### src/rtl/div_iter_r2.sv
// Iterative radix-2 restoring unsigned divider: one quotient bit per clock, MSB first,
// start/busy/done handshake with divide-by-zero flag.
module div_iter_r2 #(
  parameter int unsigned NUM_W = 50,
  parameter int unsigned DEN_W = 24
) (
  input  logic             clk,
  input  logic             reset,
  input  logic             start,
  input  logic [NUM_W-1:0] opa,
  input  logic [DEN_W-1:0] opb,
  output logic             busy,
  output logic             done,
  output logic [NUM_W-1:0] quo,
  output logic [DEN_W-1:0] rem,
  output logic             div_zero
);

  localparam int unsigned CNT_W = (NUM_W > 1) ? $clog2(NUM_W) : 1;
  localparam int unsigned P_W   = DEN_W + 1;

  typedef enum logic [1:0] {IDLE, RUN, DONE} state_t;

  state_t           state, state_nx;
  logic [NUM_W-1:0] dvd, qr, q_step;
  logic [DEN_W-1:0] dsr;
  logic [P_W-1:0]   p, p_sh, p_step;
  logic [CNT_W-1:0] cnt;
  logic             accept, last, ge;

  // One restoring step: shift in the next dividend bit, subtract if it fits.
  always_comb begin
    p_sh   = {p[DEN_W-1:0], dvd[NUM_W-1]};
    ge     = (p_sh >= {1'b0, dsr});
    p_step = ge ? (p_sh - {1'b0, dsr}) : p_sh;
    q_step = {qr[NUM_W-2:0], ge};
  end

  always_ff @(posedge clk or posedge reset) begin
    if (reset) state <= IDLE;
    else       state <= state_nx;
  end

  always_comb begin
    state_nx = state;
    accept   = 1'b0;
    last     = 1'b0;
    case (state)
      IDLE: begin
        if (start) begin
          accept   = 1'b1;
          state_nx = RUN;
        end
      end
      RUN: begin
        if (cnt == CNT_W'(NUM_W - 1)) begin
          last     = 1'b1;
          state_nx = DONE;
        end
      end
      DONE: begin
        if (start) begin
          accept   = 1'b1;
          state_nx = RUN;
        end else begin
          state_nx = IDLE;
        end
      end
      default: state_nx = IDLE;
    endcase
  end

  // Handshake flags track the state being entered so they stay registered.
  always_ff @(posedge clk or posedge reset) begin
    if (reset) begin
      busy <= 1'b0;
      done <= 1'b0;
    end else begin
      busy <= (state_nx == RUN);
      done <= (state_nx == DONE);
    end
  end

  always_ff @(posedge clk or posedge reset) begin
    if (reset) begin
      dvd      <= '0;
      dsr      <= '0;
      p        <= '0;
      qr       <= '0;
      cnt      <= '0;
      quo      <= '0;
      rem      <= '0;
      div_zero <= 1'b0;
    end else if (accept) begin
      dvd      <= opa;
      dsr      <= opb;
      p        <= '0;
      qr       <= '0;
      cnt      <= '0;
      div_zero <= (opb == '0);
    end else if (state == RUN) begin
      dvd <= {dvd[NUM_W-2:0], 1'b0};
      p   <= p_step;
      qr  <= q_step;
      cnt <= cnt + CNT_W'(1);
      if (last) begin
        quo <= q_step;
        rem <= p_step[DEN_W-1:0];
      end
    end
  end

endmodule

### config.mk
export PLATFORM = asap7
export DESIGN_NAME = div_iter_r2
export DESIGN_NICKNAME = d
export VERILOG_FILES = /design/src/rtl/div_iter_r2.sv
export SDC_FILE = /design/constraint.sdc
export NUM_CORES = 1
export LEC_CHECK = 0
export BUFFER_PORTS_ARGS = -buffer_cell BUFx2_ASAP7_75t_R
export CAP_MARGIN = 15
export CORE_UTILIZATION = 45
export CORNER = BC
export CTS_BUF_LIST = BUFx16f_ASAP7_75t_R
export DETAILED_ROUTE_END_ITERATION = 8
export GPL_ROUTABILITY_DRIVEN = 0
export HOLD_SLACK_MARGIN = 15.0
export PLACE_DENSITY_LB_ADDON = 0.05
export SLEW_MARGIN = 15
export SYNTH_ARGS = -nofsm -noshare
export SYNTH_HDL_FRONTEND = slang
export SYNTH_SLANG_ARGS = --single-unit
export TNS_END_PERCENT = 100
### constraint.sdc
# times in ps, capacitances in fF
create_clock -name clk -period 390 [get_ports clk]
set_input_delay 0 -clock clk [delete_from_list [all_inputs] [get_ports clk]]
set_output_delay 0 -clock clk [all_outputs]
set_load 10 [all_outputs]
==> flow_metrics.py, run 1 <==
metrics = {
    "outcome": {
        "status": "completed",
    },
    "setup_path": {
        "critical-path-max-stage-delay_ps": 61,
        "arrival_ps": 362,
        "end_kind": "flip-flop",
        "cp_num_buf_inv": 0,
        "path_cells": "XNOR2x1 -> AND2x4 -> AND2x4 -> AND2x4 -> AO32x1 -> OA31x2 -> NOR2x2 -> OAI21x1 -> AO31x2",
        "crit_path_frequent_cell": "AND2x4",
        "cpLargestDelayFamily": "compound AO/OA/AOI/OAI gates",
        "worstPathMaxFanout": 24,
        "crit_path_start_kind": "flip-flop",
        "cp_slowest_cell": "DFFASRHQNx1",
        "worstSetupPathType": "flip-flop to flip-flop",
        "cp.required_ps": 428,
    },
    "layout": {
        "fin_nets": 1922,
        "drive_gt1_frac": 0.432,
        "final_area_um2": 229,
        "syn_to_final_growth_pct": 30.0,
        "diodes": 0,
    },
    "yosys": {
        "ys_ff_latch": 230,
        "synth_area_leaders": "DFFASRHQNx1 (49%), OA21x2 (5.8%), AO32x1 (5.0%)",
        "yosysMostFrequentCell": "DFFASRHQNx1",
        "avgSynthCellArea_um2": 0.153,
        "synth_top_cell_area_share": 0.494,
        "synthCells": 1153,
        "synth_top_area_cell": "DFFASRHQNx1",
        "synth_area_um2": 176,
        "synthArstFlopShare": 1.00,
        "ys_types": 46,
        "netlist_top_cells_count": "DFFASRHQNx1 (230), INVx1 (170), OA21x2 (101)",
        "yosysWarnings": 1,
        "ys_seq_area_frac": 0.494,
        "synth_ff_type": "DFFASRHQNx1",
    },
    "detailed_routing": {
        "drc": 0,
        "totalWireLength_um": 4010,
        "drt-pass1-iter-count": 4,
        "antenna_left": 0,
        "drtIter0Drc": 317,
        "num_vias": 13600,
        "wl_per_cell_um": 2.01,
        "via_per_inst": 6.79,
    },
    "clocking": {
        "clockRootBuffer": "BUFx16f",
        "insertion_delay_ps": 56,
        "clock_path_buffers": 3,
        "clkTransAtPathRegs_ps": 14,
        "cts_buffers": 14,
        "cts_resized": 0,
        "cts_tree": "done",
        "h-tree-depth": 1,
        "clock-sinks": 230,
    },
    "global_route": {
        "overflow": 0,
        "grt_pass1_wl_um": 6320,
        "grt_usage": 0.0997,
        "grt_max_degree": 79,
        "grt_pass1_vias": 12500,
    },
    "sta": {
        "finalClockSkew_ps": 6.31,
        "finalCritPeriodShare": 0.832,
        "tightestPinTransition_ps": 176,
        "rsz0062_at_grt": "no",
        "setup_tns_ps": 0,
        "slew_viol_final": 0,
        "slew_headroom": 0.451,
        "holdWs_ps": 16.9,
        "setup_slack_ps": 65.5,
        "fmax_mhz": 3080,
        "hold_violations": 0,
        "setup_viol": 0,
        "layout_min_cycle_time_ps": 325,
    },
    "die": {
        "die_w_um": 21.8,
        "start_util": 0.453,
        "rows": 73,
        "core_um2": 390,
        "dieArea_um2": 475,
        "io-pin-count": 154,
        "die_height_um": 21.8,
    },
    "place": {
        "hpwlAfterDp_um": 2600,
        "placed_cell_area_um2": 198,
        "portBuffers": 153,
        "dp_slack_ps": 75.2,
    },
    "power_and_ir_drop": {
        "power_mw": 1.37,
        "ir_drop_mv": 3.36,
        "leakage_nw": 136,
        "p_per_area_mw_per_mm2": 5970,
    },
    "flow_run": {
        "cap_violations": 0,
    },
    "hold_path": {
        "hold_class": "input pin to flip-flop",
    },
}
through the flow:
step           cells   util
6_report        1997  0.588
5_1_grt         1997  0.588
4_1_cts         1984  0.586
3_5_place_dp    1630  0.509
3_3_place_gp    1630  0.509
2_1_floorplan   1382      -
worst min-delay path, stage by stage:
cell    delay, ps
BUFx2          11
BUFx2          12
BUFx2          12
AO32x1         12
BUFx2          12
AO21x1         12
BUFx2          12
layout make-up:
type | instances | area (um2)
Clock inverter | 8 | 0.846
Tap cell | 146 | 4.26
Timing Repair Buffer | 517 | 38.4
Tie cell | 230 | 10.1
Clock buffer | 15 | 4.81
Fill cell | 2076 | 160
Sequential cell | 230 | 87.2
Inverter | 173 | 7.68
Multi-Input combinational cell | 678 | 76.0
where the power goes:
part / internal, mW / switching, mW / leakage, nW
registers: 0.569 / 0 / 25.1
clock network: 0.362 / 0.329 / 5.33
logic: 0.0501 / 0.0572 / 106
total: 0.981 / 0.386 / 136
final timing paths:
path / from / end / slack [ps] / cells past startpoint
max: dsr[16]$_DFFE_PP0P_ / rem[22]$_DFFE_PP0P_ / 65 / 9
min: opa[44] / dvd[44]$_DFFE_PP0P_ / 17 / 7
max reg2reg: dsr[16]$_DFFE_PP0P_ / rem[22]$_DFFE_PP0P_ / 65 / 9
min reg2reg: qr[48]$_DFFE_PP0P_ / qr[48]$_DFFE_PP0P_ / 41 / 1
max in group asynchronous: reset / quo[12]$_DFFE_PP0P_ / 273 / 7
min in group asynchronous: reset / quo[36]$_DFFE_PP0P_ / 18 / 6
metal layers:
metal / wire (um) / track usage
M4: 311 / 0.0175
M2: 1560 / 0.239
M6: 0 / 0
M7: 0 / 0
M5: 114 / 0.0171
M3: 2030 / 0.212
sequential cells by signal (all words and copies together), names as in the netlist:
signal,count
cnt,6
div_zero,1
done,1
dsr,24
dvd,50
p,24
qr,49
quo,50
rem,24
state,1
placed cells by master (no fill, tap or decap), types with 13 or more instances in the layout:
cell type,count
AND2x2,59
AO21x1,88
AO32x1,75
BUFx16f,15
BUFx2,497
BUFx3,13
DFFASRHQNx1,230
INVx1,168
NAND2x1,83
OA211x2,16
OA21x2,101
OAI21x1,14
OAI22x1,52
OR2x2,18
OR3x1,19
TIEHIx1,230
XNOR2x1,21
XNOR2x2,21
logic make-up after synthesis:
| kind of cell | after synthesis | share of synthesized area |
|---|---|---|
| compound gates | 391 | 0.256 |
| fa+ha+maj | 5 | 0.00413 |
| xor+xnor | 52 | 0.0490 |
| buf+inv | 244 | 0.0751 |
| other cells | 1 | 0.000248 |
| simple gates | 230 | 0.121 |
| flops | 230 | 0.494 |
what timing repair did:
item,4_1_cts,5_1_grt
endpoints found under the hold margin,183,13
hold buffers,331,13
setup buffers,0,0
No activity file was read; power rests on OpenSTA's default activity.
==> run 2: changes to the inputs <==
Clock period 390 ps to 320 ps, I/O delays scaled along.
==> flow_metrics.py, run 2 (synthesis gave the netlist of run 1 again) <==
metrics = {
    "global_route": {
        "overflow": 0,
        "grt_usage": 0.102,
        "grt_util_m4": 0.0206,
        "top_usage_layer": "M2",
        "m2_usage": 0.246,
        "grt_pass1_vias": 12700,
        "gr-usage-m3": 0.213,
        "grt_max_degree": 74,
        "grt_pass1_wl_um": 6440,
    },
    "sta": {
        "rsz0062_at_grt": "no",
        "layout_min_cycle_time_ps": 310,
        "finalCritPeriodShare": 0.970,
        "slew_viol_final": 0,
        "fmax_mhz": 3220,
        "setup_viol": 0,
        "hold_violations": 0,
        "slew_headroom": 0.257,
        "finalClockSkew_ps": 6.90,
        "tightestPinTransition_ps": 238,
        "setup_tns_ps": 0,
    },
    "power_and_ir_drop": {
        "ir_drop_mv": 4.09,
        "p_int_mw": 1.19,
        "switchingPower_mw": 0.467,
        "swShare": 0.281,
        "power_frac_comb": 0.078,
        "power_mw": 1.66,
        "p_per_area_mw_per_mm2": 7200,
        "p_clk_frac": 0.504,
        "p_seq_frac": 0.418,
        "leakage_nw": 139,
    },
    "place": {
        "portBuffers": 153,
        "hpwlAfterDp_um": 2610,
        "placed_cell_area_um2": 200,
    },
    "hold_path": {
        "worstHoldStart": "opa[28]",
        "hold_class": "input pin to flip-flop",
    },
    "setup_path": {
        "arrival_ps": 347,
        "r2r_start": "dsr[11]$_DFFE_PP0P_",
        "worstSetupPathType": "flip-flop to flip-flop",
        "cp_slowest_cell": "DFFASRHQNx1",
        "crit_start": "dsr[11]$_DFFE_PP0P_",
        "cp.required_ps": 357,
        "worstPathMaxFanout": 12,
        "crit_path_start_kind": "flip-flop",
        "path_cells": "OA211x2 -> AO21x1 -> AO21x2 -> AO32x1 -> OA31x2 -> NOR2x2 -> OR3x1 -> AO31x2",
        "end_kind": "flip-flop",
        "critical-path-max-stage-delay_ps": 62,
    },
    "clocking": {
        "clkTransAtPathRegs_ps": 17,
        "clockRootBuffer": "BUFx16f",
        "clock-sinks": 230,
        "clock_path_buffers": 3,
        "cts_resized": 0,
        "insertion_delay_ps": 55,
        "h-tree-depth": 1,
        "cts_buffers": 14,
        "cts_tree": "done",
        "cts_setup_buffers": 0,
    },
    "detailed_routing": {
        "wl_per_cell_um": 2.00,
        "drc": 0,
        "drt-pass1-iter-count": 4,
        "totalWireLength_um": 4030,
        "num_vias": 13600,
        "drtIter0Drc": 319,
        "via_per_inst": 6.75,
        "antenna_left": 0,
    },
    "layout": {
        "syn_to_final_growth_pct": 30.7,
        "fin_nets": 1935,
        "final_area_um2": 231,
        "multi_input_area_um2": 76.2,
        "nFillCells": 2101,
        "reg.largest.list": "dvd x50, quo x50, qr x49",
        "final_common_cell": "BUFx2",
        "drive_gt1_frac": 0.435,
        "diodes": 0,
        "seq_area_um2": 87.2,
        "final_cell_mix": "BUFx2 (492), DFFASRHQNx1 (230), TIEHIx1 (230)",
    },
    "die": {
        "core_um2": 390,
        "die_w_um": 21.8,
        "rows": 73,
        "die_height_um": 21.8,
        "io-pin-count": 154,
        "start_util": 0.453,
        "dieArea_um2": 475,
    },
    "outcome": {
        "status": "completed",
    },
    "flow_run": {
        "cap_violations": 0,
    },
}
-- run 2: cell count changes in the layout (fill, tap and decap cells not counted) --
cell	previous run	this run
INVx5	1	2
INVx3	2	1
BUFx6f	7	12
CKINVDCx6p67	1	0
OA31x2	2	3
INVx1	168	171
INVx2	7	6
BUFx2	497	492
BUFx3	13	25
-- run 2: through the flow --
| stage | utilization | instances | hold slack (ps) | setup WS [ps] |
|---|---|---|---|---|
| 2_1_floorplan | - | 1382 | 4.88 | 44.0 |
| 3_3_place_gp | 0.514 | 1647 | 17.5 | 6.53 |
| 3_5_place_dp | 0.514 | 1647 | 17.6 | 2.82 |
| 4_1_cts | 0.591 | 2007 | 12.9 | 12.8 |
| 5_1_grt | 0.592 | 2011 | 15.3 | 0.351 |
| 6_report | 0.592 | 2011 | 14.5 | 9.69 |
-- run 2: worst paths after layout --
| path | endpoint | slack, ps | cells past startpoint |
|---|---|---|---|
| max in group asynchronous | rem[2]$_DFFE_PP0P_ | 200 | 7 |
| min in group asynchronous | quo[37]$_DFFE_PP0P_ | 19 | 7 |
| setup / recovery | rem[21]$_DFFE_PP0P_ | 10 | 8 |
| hold reg to reg | qr[45]$_DFFE_PP0P_ | 39 | 1 |
| setup reg to reg | rem[21]$_DFFE_PP0P_ | 10 | 8 |
| hold / removal | dvd[28]$_DFFE_PP0P_ | 14 | 7 |
-- run 2: critical path, delay by kind of cell (launching register included) --
kind | cells | cell delay [ps]
simple gates | 2 | 50
flops | 1 | 62
compound gates | 6 | 173
-- run 2: area by class of cell --
| class | count | share of cell area |
|---|---|---|
| inverters | 173 | 0.0333 |
| well taps | 146 | 0.0185 |
| tie cells | 230 | 0.0436 |
| clock buffers | 15 | 0.0209 |
| repair buffers | 529 | 0.173 |
| clock inverters | 9 | 0.00259 |
| multi-input cells | 679 | 0.330 |
| flip-flops and latches | 230 | 0.378 |
-- run 2: power by group through the flow --
stage / Sequential [mW] / Combinational [mW] / Clock, mW
detailed placement: 0.710 / 0.0740 / 0
finish: 0.693 / 0.130 / 0.837
global route: 0.692 / 0.138 / 0.876
global placement: 0.710 / 0.0739 / 0
floorplan: 0.713 / 0.0426 / 0
CTS: 0.694 / 0.127 / 0.849
-- run 2: routing by layer --
metal  vias up  wire length [um]
M7           -                 0
M6           0                 0
M5           0                98
M4         115               357
M3         735              2010
M2        7611              1560
M1        5109                 -
-- run 2: what timing repair did --
action | 4_1_cts | 5_1_grt
hold buffers | 335 | 4
setup endpoints to repair | 3 | 0
hold endpoints to repair | 159 | 4
==> run 3: changes to the inputs <==
Settings changed: ABC_AREA from default to 1.
==> flow_metrics.py, run 3 <==
metrics = {
    "die": {
        "dieArea_um2": 494,
        "start_util": 0.457,
        "io-pin-count": 154,
        "die_height_um": 22.2,
        "core_um2": 404,
        "rows": 74,
        "die_w_um": 22.2,
    },
    "place": {
        "placed_cell_area_um2": 207,
        "place_inst": 1819,
        "portBuffers": 153,
        "hpwlAfterDp_um": 2780,
    },
    "setup_path": {
        "worstPathMaxFanout": 25,
        "end_kind": "flip-flop",
        "cp.required_ps": 357,
        "worstSetupPathType": "flip-flop to flip-flop",
        "crit_path_start_kind": "flip-flop",
        "arrival_ps": 324,
    },
    "sta": {
        "slew_viol_final": 0,
        "finalCritPeriodShare": 0.897,
        "hold_violations": 0,
        "setup_tns_ps": 0,
        "tightestPinTransition_ps": 179,
        "finalClockSkew_ps": 5.20,
        "layout_min_cycle_time_ps": 287,
        "rsz0062_at_grt": "no",
        "setup_viol": 0,
        "fmax_mhz": 3480,
        "slew_headroom": 0.439,
    },
    "detailed_routing": {
        "drtIter0Drc": 377,
        "antenna_left": 0,
        "m2_length_um": 1700,
        "route.m3.wl_um": 2090,
        "num_vias": 14400,
        "top_layer": "M5",
        "drt-pass1-iter-count": 4,
        "via_per_inst": 6.49,
        "drc": 0,
        "wl_per_cell_um": 1.94,
        "dr_wl_m4_um": 375,
        "totalWireLength_um": 4290,
    },
    "clocking": {
        "clock_path_buffers": 3,
        "cts_buffers": 14,
        "insertion_delay_ps": 55,
        "clkTransAtPathRegs_ps": 17,
        "cts_tree": "done",
        "clock-sinks": 230,
        "h-tree-depth": 1,
        "clockRootBuffer": "BUFx16f",
        "cts_setup_buffers": 0,
    },
    "layout": {
        "syn_to_final_growth_pct": 30.1,
        "drive_gt1_frac": 0.316,
        "diodes": 0,
        "final_common_cell": "BUFx2",
        "fin_nets": 2137,
        "final_area_um2": 240,
        "final_cell_count_no_fill": 2214,
        "final_cell_mix": "BUFx2 (525), INVx1 (265), DFFASRHQNx1 (230), TIEHIx1 (230), NOR2x1 (161)",
        "reg.largest.list": "dvd x50, quo x50, qr x49",
    },
    "yosys": {
        "synthArstFlopShare": 1.00,
        "ys_ff_latch": 230,
        "synth_top_cell_area_share": 0.473,
        "yosysWarnings": 1,
        "avgSynthCellArea_um2": 0.138,
        "synth_ff_type": "DFFASRHQNx1",
        "netlist_top_cells_count": "INVx1 (265), DFFASRHQNx1 (230), NOR2x1 (162)",
        "synth_top_area_cell": "DFFASRHQNx1",
        "ys_seq_area_frac": 0.473,
        "synthCells": 1337,
        "synth_area_leaders": "DFFASRHQNx1 (47%), NOR2x1 (7.7%), INVx1 (6.3%)",
        "synth_area_um2": 184,
        "ys_types": 33,
        "yosysMostFrequentCell": "INVx1",
    },
    "global_route": {
        "grt_pass1_wl_um": 6880,
        "grt_pass1_vias": 13800,
        "grt_usage": 0.104,
        "overflow": 0,
        "grt_max_degree": 97,
    },
    "power_and_ir_drop": {
        "leakage_nw": 114,
        "power_mw": 7.94,
        "ir_drop_mv": 14.6,
        "p_per_area_mw_per_mm2": 33100,
    },
    "hold_path": {
        "hold_class": "input pin to flip-flop",
    },
    "flow_run": {
        "cap_violations": 0,
    },
    "outcome": {
        "status": "completed",
    },
}
[run 3: path summary, 6_finish.rpt]
kind	startpoint	to	slack (ps)	depth (start not counted)
worst max-delay path	p[13]$_DFFE_PP0P_	p[7]$_DFFE_PP0P_	33	11
min in group asynchronous	reset	qr[46]$_DFFE_PP0P_	18	7
max in group asynchronous	reset	qr[35]$_DFFE_PP0P_	192	8
worst min register to register	qr[45]$_DFFE_PP0P_	qr[46]$_DFFE_PP0P_	47	2
worst min-delay path	opa[27]	dvd[27]$_DFFE_PP0P_	16	7
worst max register to register	p[13]$_DFFE_PP0P_	p[7]$_DFFE_PP0P_	33	11
[run 3: kinds of logic (layout without fill, tap and decap cells)]
kind of cell	Yosys count	after routing	synth area share
flops	230	230	0.473
buf+inv	344	844	0.0950
fa+ha+maj	2	2	0.00182
xor+xnor	52	52	0.0458
compound gates	393	393	0.228
simple gates	315	315	0.155
other cells	1	230	0.000237
[run 3: routing by layer]
layer,vias up,track usage
M7,-,0
M6,0,0
M5,0,0.0194
M4,118,0.0199
M3,794,0.212
M2,7945,0.258
M1,5518,-
[run 3: critical path, stage by stage, from the launching register on]
cell         delay, ps
DFFASRHQNx1         59
XNOR2x1             25
NAND2x1             20
INVx1               14
NAND2x1             19
NOR2x1              18
NAND2x1             15
OAI21x1             17
BUFx6f              29
NAND2x1             19
OAI21x1             14
OAI21x1             11
[run 3: cell type report]
class                           count  area (um2)
Sequential cell                   230        87.2
Timing Repair Buffer              551        41.2
Multi-Input combinational cell    762        79.7
Tap cell                          148        4.32
Inverter                          270        11.9
Clock buffer                       15        4.81
Tie cell                          230        10.1
Clock inverter                      8       0.510
Fill cell                        2213         164
[run 3: timing repair]
action,4_1_cts,5_1_grt
hold endpoints to repair,164,3
gates resized for setup,0,0
hold buffers,369,3
setup endpoints to repair,0,0
[run 3: per-stage QoR]
stage,hold slack [ps],utilization,worst slack [ps]
floorplan,2.92,-,73.1
global placement,16.3,0.514,42.8
detailed placement,16.3,0.514,40.6
CTS,13.3,0.594,33.7
global route,15.4,0.594,22.3
finish,16.1,0.594,32.8
[run 3: report_power, final]
part / switching, mW / total (mW) / internal (mW)
clock: 0.394 / 0.832 / 0.438
combinational: 2.99 / 5.21 / 2.22
sequential: 0.306 / 1.90 / 1.59
total: 3.69 / 7.94 / 4.25
